Note: the PDK is modified. The flow below ran on IHP SG13G2 with a modified .lib file, in which the cells' delays, pin capacitances and power were randomly rescaled. The results are therefore not those of the original IHP SG13G2. The other PDK files (.lef, .gds, wire RC) are unchanged.

### src/rtl/multicycle_controller.sv
// Control FSM for the multicycle datapath (12-bit PC, 19-bit IR, 8-bit regs).
// Walks fetch/decode/execute/memory/writeback, drives datapath enables and
// selects, handshakes with a variable-latency memory and traps illegal
// opcodes or memory timeouts into a sticky FAULT state.
module multicycle_controller #(
  parameter int MEM_WAIT_MAX = 15,
  parameter int CNT_W        = 4
) (
  input  logic       clk,
  input  logic       rst,
  input  logic [3:0] opcode,
  input  logic       zero,
  input  logic       mem_ready,
  output logic       mem_rd,
  output logic       mem_wr,
  output logic       addr_src,
  output logic       ir_ld,
  output logic       ab_ld,
  output logic       alu_src_b,
  output logic [2:0] alu_op,
  output logic       aluout_ld,
  output logic       rf_we,
  output logic       rf_wsel,
  output logic       pc_ld,
  output logic [1:0] pc_src,
  output logic       halted,
  output logic       fault
);

  typedef enum logic [3:0] {
    S_IDLE     = 4'd0,
    S_FETCH    = 4'd1,
    S_DECODE   = 4'd2,
    S_EXEC_R   = 4'd3,
    S_EXEC_I   = 4'd4,
    S_WB_ALU   = 4'd5,
    S_MEM_ADDR = 4'd6,
    S_MEM_RD   = 4'd7,
    S_WB_MEM   = 4'd8,
    S_MEM_WR   = 4'd9,
    S_BRANCH   = 4'd10,
    S_JUMP     = 4'd11,
    S_HALT     = 4'd12,
    S_FAULT    = 4'd13
  } state_t;

  localparam logic [3:0] OP_ADD  = 4'b0000;
  localparam logic [3:0] OP_SUB  = 4'b0001;
  localparam logic [3:0] OP_AND  = 4'b0010;
  localparam logic [3:0] OP_OR   = 4'b0011;
  localparam logic [3:0] OP_ADDI = 4'b0100;
  localparam logic [3:0] OP_SUBI = 4'b0101;
  localparam logic [3:0] OP_LW   = 4'b1000;
  localparam logic [3:0] OP_SW   = 4'b1001;
  localparam logic [3:0] OP_JMP  = 4'b1010;
  localparam logic [3:0] OP_BEZ  = 4'b1011;
  localparam logic [3:0] OP_BNZ  = 4'b1100;
  localparam logic [3:0] OP_HALT = 4'b1111;

  // Last count value tolerated before a missing mem_ready becomes a timeout.
  localparam logic [CNT_W-1:0] WAIT_LIMIT = (MEM_WAIT_MAX == 0) ? {CNT_W{1'b0}}
                                                                : CNT_W'(MEM_WAIT_MAX - 1);
  localparam logic [CNT_W-1:0] CNT_SAT    = {CNT_W{1'b1}};

  state_t           state_q, state_d;
  logic [CNT_W-1:0] cnt_q, cnt_d;
  logic             waiting_s;
  logic             timeout_s;

  assign waiting_s = (state_q == S_FETCH) || (state_q == S_MEM_RD) || (state_q == S_MEM_WR);
  // mem_ready arriving on the limit cycle takes priority over the timeout.
  assign timeout_s = waiting_s && !mem_ready && (MEM_WAIT_MAX != 0) && (cnt_q == WAIT_LIMIT);

  // State and wait-counter registers; reset aborts any access in flight.
  always_ff @(posedge clk or posedge rst) begin
    if (rst) begin
      state_q <= S_IDLE;
      cnt_q   <= {CNT_W{1'b0}};
    end else begin
      state_q <= state_d;
      cnt_q   <= cnt_d;
    end
  end

  // Next-state: sequencing, opcode dispatch and timeout trapping.
  always_comb begin
    state_d = state_q;
    case (state_q)
      S_IDLE:  state_d = S_FETCH;
      S_FETCH: begin
        if (mem_ready)      state_d = S_DECODE;
        else if (timeout_s) state_d = S_FAULT;
        else                state_d = S_FETCH;
      end
      S_DECODE: begin
        case (opcode)
          OP_ADD, OP_SUB, OP_AND, OP_OR: state_d = S_EXEC_R;
          OP_ADDI, OP_SUBI:              state_d = S_EXEC_I;
          OP_LW, OP_SW:                  state_d = S_MEM_ADDR;
          OP_JMP:                        state_d = S_JUMP;
          OP_BEZ, OP_BNZ:                state_d = S_BRANCH;
          OP_HALT:                       state_d = S_HALT;
          default:                       state_d = S_FAULT;
        endcase
      end
      S_EXEC_R:   state_d = S_WB_ALU;
      S_EXEC_I:   state_d = S_WB_ALU;
      S_WB_ALU:   state_d = S_FETCH;
      S_MEM_ADDR: begin
        if (opcode == OP_SW) state_d = S_MEM_WR;
        else                 state_d = S_MEM_RD;
      end
      S_MEM_RD: begin
        if (mem_ready)      state_d = S_WB_MEM;
        else if (timeout_s) state_d = S_FAULT;
        else                state_d = S_MEM_RD;
      end
      S_WB_MEM: state_d = S_FETCH;
      S_MEM_WR: begin
        if (mem_ready)      state_d = S_FETCH;
        else if (timeout_s) state_d = S_FAULT;
        else                state_d = S_MEM_WR;
      end
      S_BRANCH: state_d = S_FETCH;
      S_JUMP:   state_d = S_FETCH;
      S_HALT:   state_d = S_HALT;
      S_FAULT:  state_d = S_FAULT;
      default:  state_d = S_FAULT;
    endcase
  end

  // Wait counter: counts idle cycles in a wait state, cleared on any state change, saturating.
  always_comb begin
    cnt_d = {CNT_W{1'b0}};
    if (waiting_s && !mem_ready && (state_d == state_q)) begin
      if (cnt_q == CNT_SAT) cnt_d = cnt_q;
      else                  cnt_d = cnt_q + {{(CNT_W-1){1'b0}}, 1'b1};
    end else begin
      cnt_d = {CNT_W{1'b0}};
    end
  end

  // Output decode from state; ir_ld/pc_ld in FETCH and pc_ld in BRANCH are Mealy.
  always_comb begin
    mem_rd    = 1'b0;
    mem_wr    = 1'b0;
    addr_src  = 1'b0;
    ir_ld     = 1'b0;
    ab_ld     = 1'b0;
    alu_src_b = 1'b0;
    alu_op    = 3'b000;
    aluout_ld = 1'b0;
    rf_we     = 1'b0;
    rf_wsel   = 1'b0;
    pc_ld     = 1'b0;
    pc_src    = 2'b00;
    halted    = 1'b0;
    fault     = 1'b0;
    case (state_q)
      S_IDLE: begin
        halted = 1'b0;
      end
      S_FETCH: begin
        mem_rd = 1'b1;
        if (mem_ready) begin
          ir_ld  = 1'b1;
          pc_ld  = 1'b1;
          pc_src = 2'b00;
        end else begin
          ir_ld = 1'b0;
          pc_ld = 1'b0;
        end
      end
      S_DECODE: ab_ld = 1'b1;
      S_EXEC_R: begin
        alu_src_b = 1'b0;
        alu_op    = {1'b0, opcode[1:0]};
        aluout_ld = 1'b1;
      end
      S_EXEC_I: begin
        alu_src_b = 1'b1;
        alu_op    = (opcode == OP_SUBI) ? 3'b001 : 3'b000;
        aluout_ld = 1'b1;
      end
      S_WB_ALU: begin
        rf_we   = 1'b1;
        rf_wsel = 1'b0;
      end
      S_MEM_ADDR: begin
        alu_src_b = 1'b1;
        alu_op    = 3'b000;
        aluout_ld = 1'b1;
      end
      S_MEM_RD: begin
        mem_rd   = 1'b1;
        addr_src = 1'b1;
      end
      S_WB_MEM: begin
        rf_we   = 1'b1;
        rf_wsel = 1'b1;
      end
      S_MEM_WR: begin
        mem_wr   = 1'b1;
        addr_src = 1'b1;
      end
      S_BRANCH: begin
        pc_src = 2'b01;
        if (opcode == OP_BEZ) pc_ld = zero;
        else                  pc_ld = ~zero;
      end
      S_JUMP: begin
        pc_ld  = 1'b1;
        pc_src = 2'b10;
      end
      S_HALT: halted = 1'b1;
      S_FAULT: begin
        halted = 1'b1;
        fault  = 1'b1;
      end
      default: begin
        halted = 1'b1;
        fault  = 1'b1;
      end
    endcase
  end

endmodule
### config.mk
export PLATFORM = ihp-sg13g2
export DESIGN_NAME = multicycle_controller
export DESIGN_NICKNAME = d
export VERILOG_FILES = /design/src/rtl/multicycle_controller.sv
export SDC_FILE = /design/constraint.sdc
export NUM_CORES = 1
export LEC_CHECK = 0
export ABC_AREA = 1
export BUFFER_PORTS_ARGS = -buffer_cell sg13g2_buf_2
export CORE_AREA = 30 30 93 96
export DETAILED_ROUTE_END_ITERATION = 8
export DIE_AREA = 0 0 123 126
export GPL_ROUTABILITY_DRIVEN = 1
export LIB_FILES = /design/modified/sg13g2_stdcell_typ_1p20V_25C.lib
export MAX_ROUTING_LAYER = Metal4
export SYNTH_ARGS = -nofsm -noshare
export SYNTH_HDL_FRONTEND = slang
export SYNTH_SLANG_ARGS = --single-unit
### constraint.sdc
create_clock -name clk -period 1.25 [get_ports clk]
set_input_delay 0.125 -clock clk [delete_from_list [all_inputs] [get_ports clk]]
set_output_delay 0.125 -clock clk [all_outputs]
set_load 0.01 [all_outputs]
### ihp-sg13g2_excerpts/config.mk
# Some lines of ihp-sg13g2/config.mk
# A value set with ?= is a default, which the design's own settings replace.
export DONT_USE_CELLS += \
sg13g2_lgcp_1 \
sg13g2_sighold \
sg13g2_slgcp_1 \
sg13g2_dfrbp_2
export IO_PLACER_V ?= Metal2
export IO_PLACER_H ?= Metal3
export CORE_MARGIN ?= 17.5
export PLACE_DENSITY ?= 0.65
export MIN_ROUTING_LAYER    ?= Metal2
export MAX_ROUTING_LAYER    ?= Metal5
### ihp-sg13g2_excerpts/tech.lef
# Some lines of ihp-sg13g2/lef/sg13g2_tech.lef
LAYER Metal2
  TYPE ROUTING ;
  DIRECTION VERTICAL ;
  PITCH 0.48 ;
  WIDTH 0.20 ;
END Metal2
LAYER Metal3
  TYPE ROUTING ;
  DIRECTION HORIZONTAL ;
  PITCH 0.42 ;
  WIDTH 0.20 ;
END Metal3
LAYER Metal4
  TYPE ROUTING ;
  DIRECTION VERTICAL ;
  PITCH 0.48 ;
  WIDTH 0.20 ;
END Metal4
LAYER Metal5
  TYPE ROUTING ;
  DIRECTION HORIZONTAL ;
  PITCH 0.42 ;
  WIDTH 0.20 ;
END Metal5
# Some lines of ihp-sg13g2/lef/sg13g2_stdcell.lef
SITE CoreSite
  CLASS CORE ;
  SIZE 0.48 BY 3.78 ;
END CoreSite
### ihp-sg13g2_excerpts/setRC.tcl
# Some lines of ihp-sg13g2/setRC.tcl
# Resistance in kohm and capacitance in pF, per um of wire. Final timing uses extracted values instead.
set_layer_rc -layer Metal2 -resistance 2.53519E-03 -capacitance 1.69121E-04
set_layer_rc -layer Metal3 -resistance 1.54329E-03 -capacitance 1.82832E-04
set_layer_rc -layer Metal4 -resistance 6.31424E-04 -capacitance 1.66454E-04
set_layer_rc -layer Metal5 -resistance 6.84051E-04 -capacitance 8.57431E-05
set_wire_rc -signal -resistance 2.07259E-03 -capacitance 1.73072E-04
set_wire_rc -clock -resistance 2.48603E-03 -capacitance 1.44812E-04
### ihp-sg13g2_excerpts/modified/cells.lib
/* modified .lib: these are not the original PDK's values */
/* Excerpt of the modified library that the flow read. It holds, for a selection of cell families,
   the type with the most total area after synthesis of run 1. Some cells of the worst setup path
   after layout of run 1 are included. Delay tables are given for some arcs of that path, cut to the
   rows and columns near its slews and loads. Further tables are examples, with their first few
   index points only. Other cells, attributes and tables are omitted. */
/* /design/modified/sg13g2_stdcell_typ_1p20V_25C.lib (modified) */
library (sg13g2_stdcell_typ_1p20V_25C) {
  delay_model : table_lookup;
  capacitive_load_unit (1,pf);
  leakage_power_unit : "1pW";
  time_unit : "1ns";
  voltage_unit : "1V";
  nom_voltage : 1.2;
  power_lut_template (POWER_7x7ds1) {
    variable_1 : input_transition_time;
    variable_2 : total_output_net_capacitance;
  }
  lu_table_template (TIMING_DELAY_7x7ds1) {
    variable_1 : input_net_transition;
    variable_2 : total_output_net_capacitance;
  }
  power_lut_template (passive_POWER_7x1ds1) {
    variable_1 : input_transition_time;
  }
  cell (sg13g2_a21oi_1) {
    area : 9.072;
    cell_leakage_power : 68.6862;
    pin (Y) {
      direction : "output";
      function : "!((A1*A2)+B1)";
      max_capacitance : 0.3;
      timing () {
        related_pin : "A1";
        timing_sense : negative_unate;
        timing_type : combinational;
        cell_rise (TIMING_DELAY_7x7ds1) {
          index_1 ("0.0186, 0.0966, 0.174");
          index_2 ("0.001, 0.0234, 0.039");
          values ( \
            "0.0408119, 0.155472, 0.2338", \
            "0.0632036, 0.183711, 0.262409", \
            "0.0754608, 0.207453, 0.287152" \
          );
        }
      }
    }
    pin (A1) {
      direction : "input";
      capacitance : 0.00424963;
    }
    pin (A2) {
      direction : "input";
      capacitance : 0.00429978;
    }
    pin (B1) {
      direction : "input";
      capacitance : 0.00405839;
    }
  }
  cell (sg13g2_and2_1) {
    area : 9.072;
    cell_leakage_power : 155.499;
    pin (X) {
      direction : "output";
      function : "(A*B)";
      max_capacitance : 0.3;
      timing () {
        related_pin : "A";
        timing_sense : positive_unate;
        timing_type : combinational;
        cell_rise (TIMING_DELAY_7x7ds1) {
          index_1 ("0.0186, 0.0966");
          index_2 ("0.001, 0.0234, 0.039");
          values ( \
            "0.053701, 0.109416, 0.144816", \
            "0.0797746, 0.136278, 0.171616" \
          );
        }
      }
    }
    pin (A) {
      direction : "input";
      capacitance : 0.0031782;
    }
    pin (B) {
      direction : "input";
      capacitance : 0.00317015;
    }
  }
  cell (sg13g2_buf_16) {
    area : 45.36;
    cell_leakage_power : 1025.19;
    pin (X) {
      direction : "output";
      function : "A";
      max_capacitance : 4.8;
    }
    pin (A) {
      direction : "input";
      capacitance : 0.0168794;
    }
  }
  cell (sg13g2_buf_2) {
    area : 9.072;
    pin (X) {
      direction : "output";
      function : "A";
      max_capacitance : 0.6;
      timing () {
        related_pin : "A";
        timing_sense : positive_unate;
        timing_type : combinational;
        cell_rise (TIMING_DELAY_7x7ds1) {
          index_1 ("0.0186, 0.0966");
          index_2 ("0.001, 0.0468, 0.078");
          values ( \
            "0.0588717, 0.132512, 0.178465", \
            "0.0981838, 0.172959, 0.218862" \
          );
        }
      }
    }
    pin (A) {
      direction : "input";
      capacitance : 0.00259307;
    }
  }
  cell (sg13g2_dfrbpq_1) {
    area : 48.9888;
    cell_leakage_power : 423.728;
    pin (Q) {
      direction : "output";
      function : "IQ";
      max_capacitance : 0.3;
    }
    pin (CLK) {
      direction : "input";
      capacitance : 0.00301895;
      internal_power () {
        rise_power (passive_POWER_7x1ds1) {
          index_1 ("0.0186, 0.0966, 0.174");
          values ( \
            "0.0119305, 0.0115133, 0.0115419" \
          );
        }
      }
    }
    pin (D) {
      direction : "input";
      capacitance : 0.00154739;
    }
    pin (RESET_B) {
      direction : "input";
      capacitance : 0.00554446;
    }
    ff (IQ,IQN) {
      clear : "RESET_B'";
      clocked_on : "CLK";
      next_state : "D";
    }
  }
  cell (sg13g2_dfrbpq_2) {
    area : 50.8032;
    pin (Q) {
      direction : "output";
      function : "IQ";
      max_capacitance : 0.6;
      timing () {
        related_pin : "CLK";
        timing_sense : non_unate;
        timing_type : rising_edge;
        cell_rise (TIMING_DELAY_7x7ds1) {
          index_1 ("0.0186, 0.0966");
          index_2 ("0.001, 0.0468");
          values ( \
            "0.185902, 0.265562", \
            "0.227581, 0.307231" \
          );
        }
      }
    }
    pin (CLK) {
      direction : "input";
      capacitance : 0.00302918;
    }
    pin (D) {
      direction : "input";
      capacitance : 0.00155138;
    }
    pin (RESET_B) {
      direction : "input";
      capacitance : 0.00559248;
    }
    ff (IQ,IQN) {
      clear : "RESET_B'";
      clocked_on : "CLK";
      next_state : "D";
    }
  }
  cell (sg13g2_inv_1) {
    area : 5.4432;
    cell_leakage_power : 67.4134;
    pin (Y) {
      direction : "output";
      function : "!(A)";
      max_capacitance : 0.3;
      timing () {
        related_pin : "A";
        timing_sense : negative_unate;
        timing_type : combinational;
        cell_rise (TIMING_DELAY_7x7ds1) {
          index_1 ("0.0186, 0.0966");
          index_2 ("0.001, 0.0234, 0.039");
          values ( \
            "0.0281736, 0.116309, 0.175548", \
            "0.0545718, 0.174509, 0.236109" \
          );
        }
      }
      internal_power () {
        related_pin : "A";
        rise_power (POWER_7x7ds1) {
          index_1 ("0.0186, 0.0966, 0.174");
          index_2 ("0.001, 0.0234");
          values ( \
            "0.00138172, 0.0017768", \
            "0.00138131, 0.00155687", \
            "0.00154827, 0.00150619" \
          );
        }
      }
    }
    pin (A) {
      direction : "input";
      capacitance : 0.0028101;
    }
  }
  cell (sg13g2_nand2_1) {
    area : 7.2576;
    cell_leakage_power : 65.8089;
    pin (Y) {
      direction : "output";
      function : "!(A*B)";
      max_capacitance : 0.3;
      timing () {
        related_pin : "B";
        timing_sense : negative_unate;
        timing_type : combinational;
        cell_fall (TIMING_DELAY_7x7ds1) {
          index_1 ("0.0186, 0.0966, 0.174");
          index_2 ("0.001, 0.0234");
          values ( \
            "0.0298018, 0.108949", \
            "0.0507402, 0.140301", \
            "0.0628755, 0.166905" \
          );
        }
      }
      internal_power () {
        related_pin : "B";
        rise_power (POWER_7x7ds1) {
          index_1 ("0.0186, 0.0966");
          index_2 ("0.001, 0.0234");
          values ( \
            "0.00281968, 0.00303295", \
            "0.00259917, 0.00283617" \
          );
        }
      }
    }
    pin (A) {
      direction : "input";
      capacitance : 0.00386715;
    }
    pin (B) {
      direction : "input";
      capacitance : 0.00399068;
    }
  }
  cell (sg13g2_nor2_1) {
    area : 7.2576;
    cell_leakage_power : 71.3142;
    pin (Y) {
      direction : "output";
      function : "!(A+B)";
      max_capacitance : 0.3;
      timing () {
        related_pin : "B";
        timing_sense : negative_unate;
        timing_type : combinational;
        cell_rise (TIMING_DELAY_7x7ds1) {
          index_1 ("0.0186, 0.0966, 0.174");
          index_2 ("0.001, 0.0234");
          values ( \
            "0.0542289, 0.256863", \
            "0.089227, 0.310878", \
            "0.108132, 0.361767" \
          );
        }
      }
    }
    pin (A) {
      direction : "input";
      capacitance : 0.00297987;
    }
    pin (B) {
      direction : "input";
      capacitance : 0.00286068;
    }
  }
  cell (sg13g2_o21ai_1) {
    area : 9.072;
    cell_leakage_power : 107.644;
    pin (Y) {
      direction : "output";
      function : "!((A1+A2)*B1)";
      max_capacitance : 0.3;
      timing () {
        related_pin : "A1";
        timing_sense : negative_unate;
        timing_type : combinational;
        cell_rise (TIMING_DELAY_7x7ds1) {
          index_1 ("0.0186, 0.0966, 0.174");
          index_2 ("0.001, 0.0234");
          values ( \
            "0.0554784, 0.18561", \
            "0.0791391, 0.212507", \
            "0.0945237, 0.235525" \
          );
        }
      }
    }
    pin (A1) {
      direction : "input";
      capacitance : 0.00441673;
    }
    pin (A2) {
      direction : "input";
      capacitance : 0.00437619;
    }
    pin (B1) {
      direction : "input";
      capacitance : 0.00420462;
    }
  }
  cell (sg13g2_tielo) {
    area : 7.2576;
    cell_leakage_power : 42.229;
    pin (L_LO) {
      direction : "output";
      function : "0";
    }
  }
  cell (sg13g2_xnor2_1) {
    area : 14.5152;
    cell_leakage_power : 188.924;
    pin (Y) {
      direction : "output";
      function : "!(A^B)";
      max_capacitance : 0.3;
      timing () {
        related_pin : "A";
        timing_sense : non_unate;
        timing_type : combinational;
        cell_rise (TIMING_DELAY_7x7ds1) {
          index_1 ("0.0186, 0.0966, 0.174");
          index_2 ("0.001, 0.0234");
          values ( \
            "0.0669072, 0.22929", \
            "0.100783, 0.268857", \
            "0.121828, 0.303031" \
          );
        }
      }
    }
    pin (A) {
      direction : "input";
      capacitance : 0.00539692;
    }
    pin (B) {
      direction : "input";
      capacitance : 0.00488478;
    }
  }
}
(results with the modified .lib)
The excerpt's cells in the synthesized netlist of run 1
{"cell": "dfrbpq_1", "count": 8, "total_area_um2": 391.9}
{"cell": "inv_1", "count": 23, "total_area_um2": 125.2}
{"cell": "nand2_1", "count": 14, "total_area_um2": 101.6}
{"cell": "nor2_1", "count": 14, "total_area_um2": 101.6}
{"cell": "o21ai_1", "count": 10, "total_area_um2": 90.7}
{"cell": "buf_16", "count": 1, "total_area_um2": 45.4}
{"cell": "a21oi_1", "count": 4, "total_area_um2": 36.3}
{"cell": "and2_1", "count": 4, "total_area_um2": 36.3}
{"cell": "xnor2_1", "count": 1, "total_area_um2": 14.5}
{"cell": "tielo", "count": 1, "total_area_um2": 7.3}
{"cell": "types not in the excerpt (17)", "count": 45, "total_area_um2": 475.3}
{"cell": "total", "count": 125, "total_area_um2": 1426.1}

Worst setup path after layout of run 1, arc by arc
With extracted wires. A load is pins plus wire; the timer also models wire resistance, so a delay can differ from the table's value at that load.
{"block": "layout_launch", "path_kind": "reg-to-output", "launch_clk_at_ns": 0.1567}
{"cell": "dfrbpq_2", "pins": "CLK -> Q", "edge_in_out": "rise -> rise", "wire_delay_in_ns": 0.0000, "input_transition_ns": 0.0497, "output_load_pF": 0.0236, "arc_delay_ns": 0.2416, "t_out_ns": 0.3983}
{"cell": "buf_2", "pins": "A -> X", "edge_in_out": "rise -> rise", "wire_delay_in_ns": 0.0002, "input_transition_ns": 0.0661, "output_load_pF": 0.0172, "arc_delay_ns": 0.1091, "t_out_ns": 0.5076}
{"cell": "nand2_1", "pins": "B -> Y", "edge_in_out": "rise -> fall", "wire_delay_in_ns": 0.0001, "input_transition_ns": 0.0489, "output_load_pF": 0.0081, "arc_delay_ns": 0.0644, "t_out_ns": 0.5721}
{"cell": "nor2_1", "pins": "B -> Y", "edge_in_out": "fall -> rise", "wire_delay_in_ns": 0.0001, "input_transition_ns": 0.0518, "output_load_pF": 0.0113, "arc_delay_ns": 0.1662, "t_out_ns": 0.7384}
{"cell": "nor2_1", "pins": "A -> Y", "edge_in_out": "rise -> fall", "wire_delay_in_ns": 0.0001, "input_transition_ns": 0.1708, "output_load_pF": 0.0082, "arc_delay_ns": 0.1453, "t_out_ns": 0.8839}
{"cell": "inv_1", "pins": "A -> Y", "edge_in_out": "fall -> rise", "wire_delay_in_ns": 0.0000, "input_transition_ns": 0.0947, "output_load_pF": 0.0032, "arc_delay_ns": 0.0656, "t_out_ns": 0.9496}
{"cell": "buf_2", "pins": "A -> X", "edge_in_out": "rise -> rise", "wire_delay_in_ns": 0.0000, "input_transition_ns": 0.0497, "output_load_pF": 0.0143, "arc_delay_ns": 0.0960, "t_out_ns": 1.0456}
{"block": "layout_path_end", "arrival_ns": 1.0458, "required_time_ns": 1.1250, "slack_ns": 0.0792}

(results with the modified .lib)
==> flow_metrics.py, run 1 <==
metrics = {
    "setup_path": {
        "cp_data_required_time_ps": 1120,
        "timing.critical_path.slowest_stage_cell": "dfrbpq_2",
        "cp.buffers_inverters": 3,
        "worst_setup_path_endpoint": "aluout_ld",
        "crit_family": "simple AND/OR/NAND/NOR gates",
        "timing.reg2reg.setup_slack_ps": 110,
        "timing.critical_path.from": "state_q[2]",
        "r2r-start": "state_q[1]",
        "rr_endpoint": "cnt_q[2]",
        "cp_data_arrival_time_ps": 1050,
        "crit_path_start_kind": "flop",
        "delay_of_the_slowest_critical_path_stage_ps": 240,
        "worstSetupEndpointType": "output port",
        "path_class": "flop to output port",
        "critical_path_depth": 6,
        "ff2ff_path_depth": 9,
        "timing.critical_path.cells": "buf_2 -> nand2_1 -> nor2_1 -> nor2_1 -> inv_1 -> buf_2",
        "critical_path_peak_fanout": 5,
    },
    "floorplan": {
        "core.rowCount": 17,
        "floorplan.die.height_um": 126,
        "tapCellCount": 0,
        "initial_core_util_pct": 35.6,
        "die_w_um": 123,
        "core_area_um2": 4010,
        "die_area_um2": 15500,
        "ios": 25,
    },
    "min_path": {
        "hold_class": "primary input to flop",
    },
    "clocking": {
        "clockBufferDepth": 2,
        "ctsRootBufferMaster": "buf_2",
        "tritoncts.num_buffers": 3,
        "tritoncts_num_sinks": 8,
        "cts-htree-levels": 1,
        "cts-hold-fix-buffers": 0,
        "clock_latency_of_the_later_clocked_register_in_the_worst_skew_pair_ps": 160,
        "tritoncts_clock_tree": "done",
        "clk_pin_slew_worst_paths_ps": 50,
    },
    "cells_and_area": {
        "num_antenna_cells": 0,
        "finish.cell_count_without_fillers": 160,
        "final_layout_size_suffix_gt1_share_pct": 35.0,
        "layout-area-overhead-vs-synth_pct": 19.7,
        "finalNetCount": 170,
        "stdcell_area_um2": 1710,
    },
    "drt": {
        "detail_route.iter0.violations": 48,
        "totalWireLength_um": 3220,
        "wirelength_metal2_um": 1740,
        "detailroute.via_count": 845,
        "routed-wl-metal4_um": 13,
        "antenna_left": 0,
        "detailedRoute.firstPassIterationCount": 4,
        "avgRoutedWirePerCell_um": 20.1,
        "remaining_drc_errors": 0,
        "detailroute.wirelength.metal3_um": 1460,
        "routed.top_layer": "Metal4",
        "detail_route.vias_per_cell": 5.28,
    },
    "placed_design": {
        "routability_driven_placement_congestion_ratio": 0.640,
        "detailed_place_hpwl_um": 2730,
        "numPlacedInstances": 154,
        "buffer_ports.inserted": 23,
        "placement.cell_area_um2": 1630,
        "placement.setup.worst_slack_ps": 67.4,
    },
    "flow_run": {
        "max_cap_violations": 0,
    },
    "logic_synthesis": {
        "synth_top_cells_by_area": "dfrbpq_1 27%, inv_1 8.8%, nand2_1 7.1%",
        "synth_net_count": 133,
        "synth_top_area_cell": "dfrbpq_1",
        "avgSynthCellArea_um2": 11.4,
        "ys_types": 27,
        "synth_seq_cells": 8,
        "synth.top_cell.area_share_pct": 27.5,
        "synth.yosys.warnings": 1,
        "seq_area_frac_synth_pct": 27.5,
        "syn_inst": 125,
        "synth_top_flop_cell": "dfrbpq_1",
        "yosysMostFrequentCell": "inv_1",
        "top_cells_by_count_synth": "23 x inv_1, 14 x nand2_1, 14 x nor2_1",
        "synth.cell_area_um2": 1430,
    },
    "timing": {
        "final.min_clock_period_ps": 1170,
        "final_max_slew_viol_count": 0,
        "worst-slew-pin-transition_ps": 303,
        "report.final.setup_viol": 0,
        "worst_hold_slack_ps": 296,
        "worst_setup_skew_after_layout_ps": 3.75,
        "timing.max_slew.rel_slack_pct": 87.9,
        "setup_slack_ps": 79.1,
        "final-hold-violation-count": 0,
        "number_of_max_fanout_violations_in_the_final_report": 0,
        "timing.final.crit_share_pct": 93.7,
        "fmaxAchievable_mhz": 854,
    },
    "power": {
        "total_power_mw": 1.52,
        "leakagePower_nw": 110,
        "total_power_divided_by_cell_area_nw_per_um2": 888,
        "worst_ir_drop_vdd_v": 0.00702,
    },
    "grt": {
        "grt_util_all_layers_pct": 3.90,
        "grt_pass1_vias": 860,
        "grt_start_max_net_pins": 9,
        "globalRoute.totalOverflow": 0,
        "grt_pass1_wl_um": 4980,
        "grt_antenna_before_repair": 0,
    },
    "status": {
        "status": "finished clean",
    },
}
-- worst register-to-register path: cells and delay by family (launching register included) --
family	cells	stage delay (ps)
buf+inv	2	100
flops	1	250
simple gates	7	680
-- state kept, by name, summed over array words and instances, names as in the netlist --
| signal | cells |
|---|---|
| cnt_q | 4 |
| state_q | 4 |
-- kinds of logic after synthesis --
family	count (synthesis)	synth area share, %
DFF	8	27.5
buffers and inverters	30	16.0
other	1	0.509
and+or+nand+nor	69	44.3
AOI/OAI and AO/OA	15	9.67
xor gates and xnor gates	2	2.04
-- per-stage QoR --
step | utilization [%] | TNS [ps]
5_1_grt | 42.6 | -11.6
3_3_place_gp | 40.7 | 0
6_report | 42.6 | 0
4_1_cts | 41.4 | 0
2_1_floorplan | - | 0
3_5_place_dp | 40.7 | 0
-- what timing repair did --
item	CTS	global route
setup buffers	0	3
resized for setup	1	11
pin swaps	1	3
setup endpoints to repair	2	7
gates cloned	0	0
-- worst min-delay path by stage --
stage,depth (start not counted),to,slack (ps),startpoint
6_report,4,state_q[1],300,mem_ready
4_1_cts,4,state_q[1],290,mem_ready
3_3_place_gp,3,cnt_q[0],390,cnt_q[0]
5_1_grt,4,state_q[1],300,mem_ready
2_1_floorplan,2,alu_op[0],320,opcode[0]
3_5_place_dp,3,cnt_q[3],390,cnt_q[3]
-- cell type report --
type,count,area [µm²]
Timing Repair Buffer,35,301
Tie cell,1,7.26
Multi-Input combinational cell,86,807
Inverter,27,165
Fill cell,279,2300
Clock buffer,3,27.2
Sequential cell,8,399
-- power by group --
part           internal (mW)  switching [mW]
clock network         0.0686          0.0504
registers              0.496          0.0541
logic                  0.388           0.460
total                  0.952           0.564
-- per-layer routing --
| layer | vias up | global-route usage, % |
|---|---|---|
| Metal2 | 365 | 6.84 |
| Metal1 | 474 | - |
| Metal4 | 0 | 0 |
| Metal3 | 6 | 4.62 |
| Metal5 | - | - |
-- layout by cell type, fill, tap and decap left out, drive strengths merged --
cell type  instances
buf               38
nor2              17
nor2b              1
nand3              9
nand2b             3
xor2               1
inv               27
xnor2              1
nand4              9
and2               4
o21ai             10
tielo              1
and3               2
nor3               2
dfrbpq             8
nand2             22
a22oi              1
a21oi              4
Power figures use the tool's default switching activity.
==> run 2: changes to the inputs <==
--- a/constraint.sdc
+++ b/constraint.sdc
@@ -3,2 +3,2 @@
 set_output_delay 0.125 -clock clk [all_outputs]
-set_load 0.01 [all_outputs]
+set_load 0.05 [all_outputs]
(results with the modified .lib)
==> run 2 against run 1 <==
Clock power increased by 17%. Combinational power increased by 40%. Cell area up 8.1%. Sequential share of layout area decreased by 1.7 points. Register-to-register slack got worse by 80 ps. Critical endpoint is now state_q[3]. Largest cell class unchanged.
==> flow_metrics.py, run 2 (same netlist as run 1, synthesis figures left out) <==
metrics = {
    "status": {
        "status": "finished clean",
    },
    "grt": {
        "grt_pass1_vias": 871,
        "grt_util_all_layers_pct": 4.15,
        "globalRoute.totalOverflow": 0,
        "grt_start_max_net_pins": 9,
        "grt_antenna_before_repair": 0,
        "grt_pass1_wl_um": 5310,
    },
    "setup_path": {
        "r2r-start": "state_q[3]",
        "cp_data_required_time_ps": 1250,
        "worstSetupEndpointType": "flop",
        "timing.critical_path.from": "state_q[3]",
        "cp_data_arrival_time_ps": 1220,
        "crit_path_start_kind": "flop",
        "timing.reg2reg.setup_slack_ps": 30,
        "path_class": "flop to flop",
        "critical_path_peak_fanout": 5,
    },
    "timing": {
        "final-hold-violation-count": 0,
        "worst-slew-pin-transition_ps": 313,
        "fin_setup_tns_ps": 0,
        "report.final.setup_viol": 0,
        "final_max_slew_viol_count": 0,
        "timing.max_slew.rel_slack_pct": 87.5,
        "setup_slack_ps": 31.7,
        "final.min_clock_period_ps": 1220,
        "worst_setup_skew_after_layout_ps": 3.60,
        "rsz0062_at_grt": "true",
        "number_of_max_fanout_violations_in_the_final_report": 0,
        "worst_hold_slack_ps": 296,
        "timing.final.crit_share_pct": 97.5,
        "fmaxAchievable_mhz": 821,
    },
    "drt": {
        "detailedRoute.firstPassIterationCount": 4,
        "remaining_drc_errors": 0,
        "detailroute.via_count": 907,
        "detail_route.iter0.violations": 50,
        "antenna_left": 0,
        "detail_route.vias_per_cell": 5.43,
        "avgRoutedWirePerCell_um": 21.5,
        "totalWireLength_um": 3580,
    },
    "cells_and_area": {
        "leading_cell_type_in_the_layout_fill_and_taps_excluded": "buf_2",
        "finalNetCount": 176,
        "num_antenna_cells": 0,
        "top_regs": "cnt_q (4), state_q (4)",
        "finish.cell_count_without_fillers": 167,
        "layout-area-overhead-vs-synth_pct": 29.4,
        "layout.cells.most_common_list": "21 x buf_2, 19 x inv_1, 19 x buf_1",
        "final_layout_size_suffix_gt1_share_pct": 38.9,
        "stdcell_area_um2": 1850,
    },
    "clocking": {
        "ctsRootBufferMaster": "buf_2",
        "clockBufferDepth": 2,
        "tritoncts.num_buffers": 3,
        "clock_latency_of_the_later_clocked_register_in_the_worst_skew_pair_ps": 160,
        "tritoncts_clock_tree": "done",
        "cts-htree-levels": 1,
        "clk_pin_slew_worst_paths_ps": 60,
        "tritoncts_num_sinks": 8,
    },
    "floorplan": {
        "initial_core_util_pct": 35.6,
        "floorplan.die.height_um": 126,
        "core_area_um2": 4010,
        "ios": 25,
        "die_w_um": 123,
        "die_area_um2": 15500,
        "tapCellCount": 0,
        "core.rowCount": 17,
    },
    "power": {
        "leakagePower_nw": 108,
        "total_power_divided_by_cell_area_nw_per_um2": 1030,
        "worst_ir_drop_vdd_v": 0.00851,
    },
    "placed_design": {
        "routability_driven_placement_congestion_ratio": 0.640,
        "buffer_ports.inserted": 23,
        "detailed_place_hpwl_um": 2850,
        "placement.cell_area_um2": 1610,
        "placement.setup.worst_slack_ps": 57.2,
        "numPlacedInstances": 149,
    },
    "flow_run": {
        "max_cap_violations": 0,
    },
    "min_path": {
        "hold_start": "mem_ready",
        "hold_class": "primary input to flop",
    },
}
==> run 2: timing repair <==
action                                  CTS  global route
setup buffers                             0            14
endpoints found under the setup margin    3            10
pin swaps                                 1            14
hold buffers                              0             0
gates resized for setup                   5            18
==> run 2: layer usage <==
| layer | routed length [µm] | track usage (%) |
|---|---|---|
| Metal2 | 1990 | 7.59 |
| Metal3 | 1490 | 4.68 |
| Metal4 | 98 | 0 |
| Metal5 | 0 | - |
==> run 2: area by class of cell <==
cell class              instances  area (µm²)
inverters                      27         169
clock buffers                   4        34.5
multi-input cells              86         842
flip-flops and latches          8         399
fillers                       261        2160
tie cells                       1        7.26
repair buffers                 41         394
==> run 2: report_power, final <==
group	total (mW)	internal [mW]	switching, mW
clock	0.139	0.0818	0.0576
sequential	0.570	0.495	0.0744
combinational	1.19	0.501	0.686
==> run 2: stage by stage <==
step | util (%) | power [mW]
floorplan | - | 1.34
global placement | 40.2 | 1.54
detailed placement | 40.2 | 1.55
CTS | 41.4 | 1.72
global route | 46.0 | 2.00
finish | 46.0 | 1.90
==> run 2: worst max-delay path, stage by stage (launching register included) <==
cell	delay [ps]
dfrbpq_2	260
inv_4	70
and2_2	90
nand2_2	50
nand2_2	60
nand2_2	50
nand2_2	70
nand2_2	40
buf_1	80
a21oi_1	50
nor2_1	120
nand4_1	130
==> run 2: worst paths after layout <==
kind	cells past startpoint	to
hold reg to reg	3	cnt_q[0]
min in group asynchronous	2	state_q[1]
hold / removal	4	state_q[1]
setup reg to reg	11	state_q[3]
max in group asynchronous	2	state_q[3]
setup / recovery	11	state_q[3]
==> run 3: changes to the inputs <==
Settings changed: RECOVER_POWER set to 100.
(results with the modified .lib)
==> run 3 against run 2 <==
Core utilization hardly changed. Critical path type unchanged. Combinational power about the same. Flip-flop and latch count did not move. First-iteration DRC count unchanged. Count of clock-buffer cells in the layout unchanged. Clock power is essentially flat.
==> flow_metrics.py, run 3 (same netlist as run 1, synthesis figures left out) <==
metrics = {
    "clocking": {
        "clock_latency_of_the_later_clocked_register_in_the_worst_skew_pair_ps": 160,
        "ctsRootBufferMaster": "buf_2",
        "clockBufferDepth": 2,
        "tritoncts_clock_tree": "done",
        "tritoncts.num_buffers": 3,
        "clk_pin_slew_worst_paths_ps": 60,
        "cts-htree-levels": 1,
        "tritoncts_num_sinks": 8,
        "cts-hold-fix-buffers": 0,
    },
    "setup_path": {
        "cp_data_required_time_ps": 1250,
        "cp_data_arrival_time_ps": 1220,
        "path_class": "flop to flop",
        "critical_path_peak_fanout": 5,
        "timing.reg2reg.setup_slack_ps": 30,
        "worstSetupEndpointType": "flop",
        "crit_path_start_kind": "flop",
        "ff2ff_path_depth": 11,
    },
    "flow_run": {
        "max_cap_violations": 0,
    },
    "grt": {
        "grt_pass1_vias": 871,
        "globalRoute.totalOverflow": 0,
        "grt_util_all_layers_pct": 4.15,
        "grt_start_max_net_pins": 9,
        "grt_pass1_wl_um": 5310,
        "grt_antenna_before_repair": 0,
    },
    "drt": {
        "detailedRoute.firstPassIterationCount": 4,
        "antenna_left": 0,
        "detailroute.via_count": 907,
        "avgRoutedWirePerCell_um": 21.4,
        "remaining_drc_errors": 0,
        "detail_route.vias_per_cell": 5.43,
        "detail_route.iter0.violations": 50,
        "totalWireLength_um": 3580,
    },
    "cells_and_area": {
        "area_used_by_multi_input_combinational_logic_um2": 842,
        "layout.cells.most_common_list": "20 x buf_2, 20 x buf_1, 19 x inv_1",
        "num_antenna_cells": 0,
        "seq_area_um2": 399,
        "top_regs": "cnt_q (4), state_q (4)",
        "count_of_filler_cells_inserted_in_the_layout": 261,
        "finalNetCount": 176,
        "layout-area-overhead-vs-synth_pct": 29.3,
        "final_layout_size_suffix_gt1_share_pct": 38.3,
    },
    "timing": {
        "report.final.setup_viol": 0,
        "final-hold-violation-count": 0,
        "worst_hold_slack_ps": 296,
        "final.min_clock_period_ps": 1220,
        "setup_slack_ps": 31.7,
        "worst_setup_skew_after_layout_ps": 3.60,
        "rsz0062_at_grt": "true",
        "worst-slew-pin-transition_ps": 313,
        "number_of_max_fanout_violations_in_the_final_report": 0,
        "fmaxAchievable_mhz": 821,
        "final_max_slew_viol_count": 0,
        "timing.max_slew.rel_slack_pct": 87.5,
        "timing.final.crit_share_pct": 97.5,
    },
    "power": {
        "total_power_divided_by_cell_area_nw_per_um2": 1030,
        "netSwitchingPower_mw": 0.818,
        "power_switching_share_pct": 43.2,
        "total_power_mw": 1.90,
        "worst_ir_drop_vdd_v": 0.00851,
        "leakagePower_nw": 108,
        "p_int_mw": 1.08,
        "power.combinational.fraction_pct": 62.6,
        "seqPwrFrac_pct": 30.1,
        "share_clk_of_total_power_pct": 7.4,
    },
    "placed_design": {
        "buffer_ports.inserted": 23,
        "detailed_place_hpwl_um": 2850,
        "routability_driven_placement_congestion_ratio": 0.640,
        "placement.setup.worst_slack_ps": 57.2,
    },
    "floorplan": {
        "ios": 25,
        "initial_core_util_pct": 35.6,
        "tapCellCount": 0,
        "core_area_um2": 4010,
        "floorplan.die.height_um": 126,
        "die_w_um": 123,
        "core.rowCount": 17,
        "die_area_um2": 15500,
    },
    "status": {
        "status": "finished clean",
    },
    "min_path": {
        "hold-path-cell-count": 4,
        "hold_class": "primary input to flop",
    },
}
## run 3: cell types whose count changed in the layout (fill, tap and decap cells not counted)
cell / before / now
buf_1: 19 / 20
buf_2: 21 / 20
## run 3: timing repair
item | 4_1_cts | 5_1_grt
setup buffers | 0 | 14
endpoints found under the setup margin | 3 | 10
gates resized for setup | 5 | 18
pin swaps | 1 | 14
## run 3: metal layers
layer | GRT usage (%) | wire [µm]
Metal2 | 7.59 | 1990
Metal3 | 4.68 | 1490
Metal4 | 0 | 98
Metal5 | - | 0
## run 3: critical path, stage by stage (launching register included)
cell	delay, ps
dfrbpq_2	260
inv_4	70
and2_2	90
nand2_2	50
nand2_2	60
nand2_2	50
nand2_2	70
nand2_2	40
buf_1	80
a21oi_1	50
nor2_1	120
nand4_1	130
## run 3: through the flow
stage	instance area (µm²)	setup TNS, ps	utilization (%)	cells
after global routing	1840	-116	46.0	167
after detailed placement	1610	0	40.2	149
after floorplan	1440	-738	-	125
after global placement	1610	0	40.2	149
final	1840	0	46.0	167
after CTS	1660	0	41.4	153
## run 3: worst paths after layout
path | to | from
min | state_q[1] | mem_ready
max reg2reg | state_q[3] | state_q[3]
min reg2reg | cnt_q[0] | cnt_q[0]
max in group asynchronous | state_q[3] | rst
min in group asynchronous | state_q[1] | rst
max | state_q[3] | state_q[3]
## run 3: final cells by class
class,count,share of cell area (%)
multi-input combinational,86,45.7
sequential,8,21.7
timing repair buffer,41,21.3
inverter,27,9.15
clock buffer,4,1.87
tie,1,0.394
## run 3: power by group through the flow
stage | sequential (mW) | combinational (mW) | clock, mW
floorplan | 0.549 | 0.788 | 0
global placement | 0.571 | 0.971 | 0
detailed placement | 0.571 | 0.983 | 0
CTS | 0.570 | 1.01 | 0.144
global route | 0.575 | 1.27 | 0.155
finish | 0.570 | 1.19 | 0.139
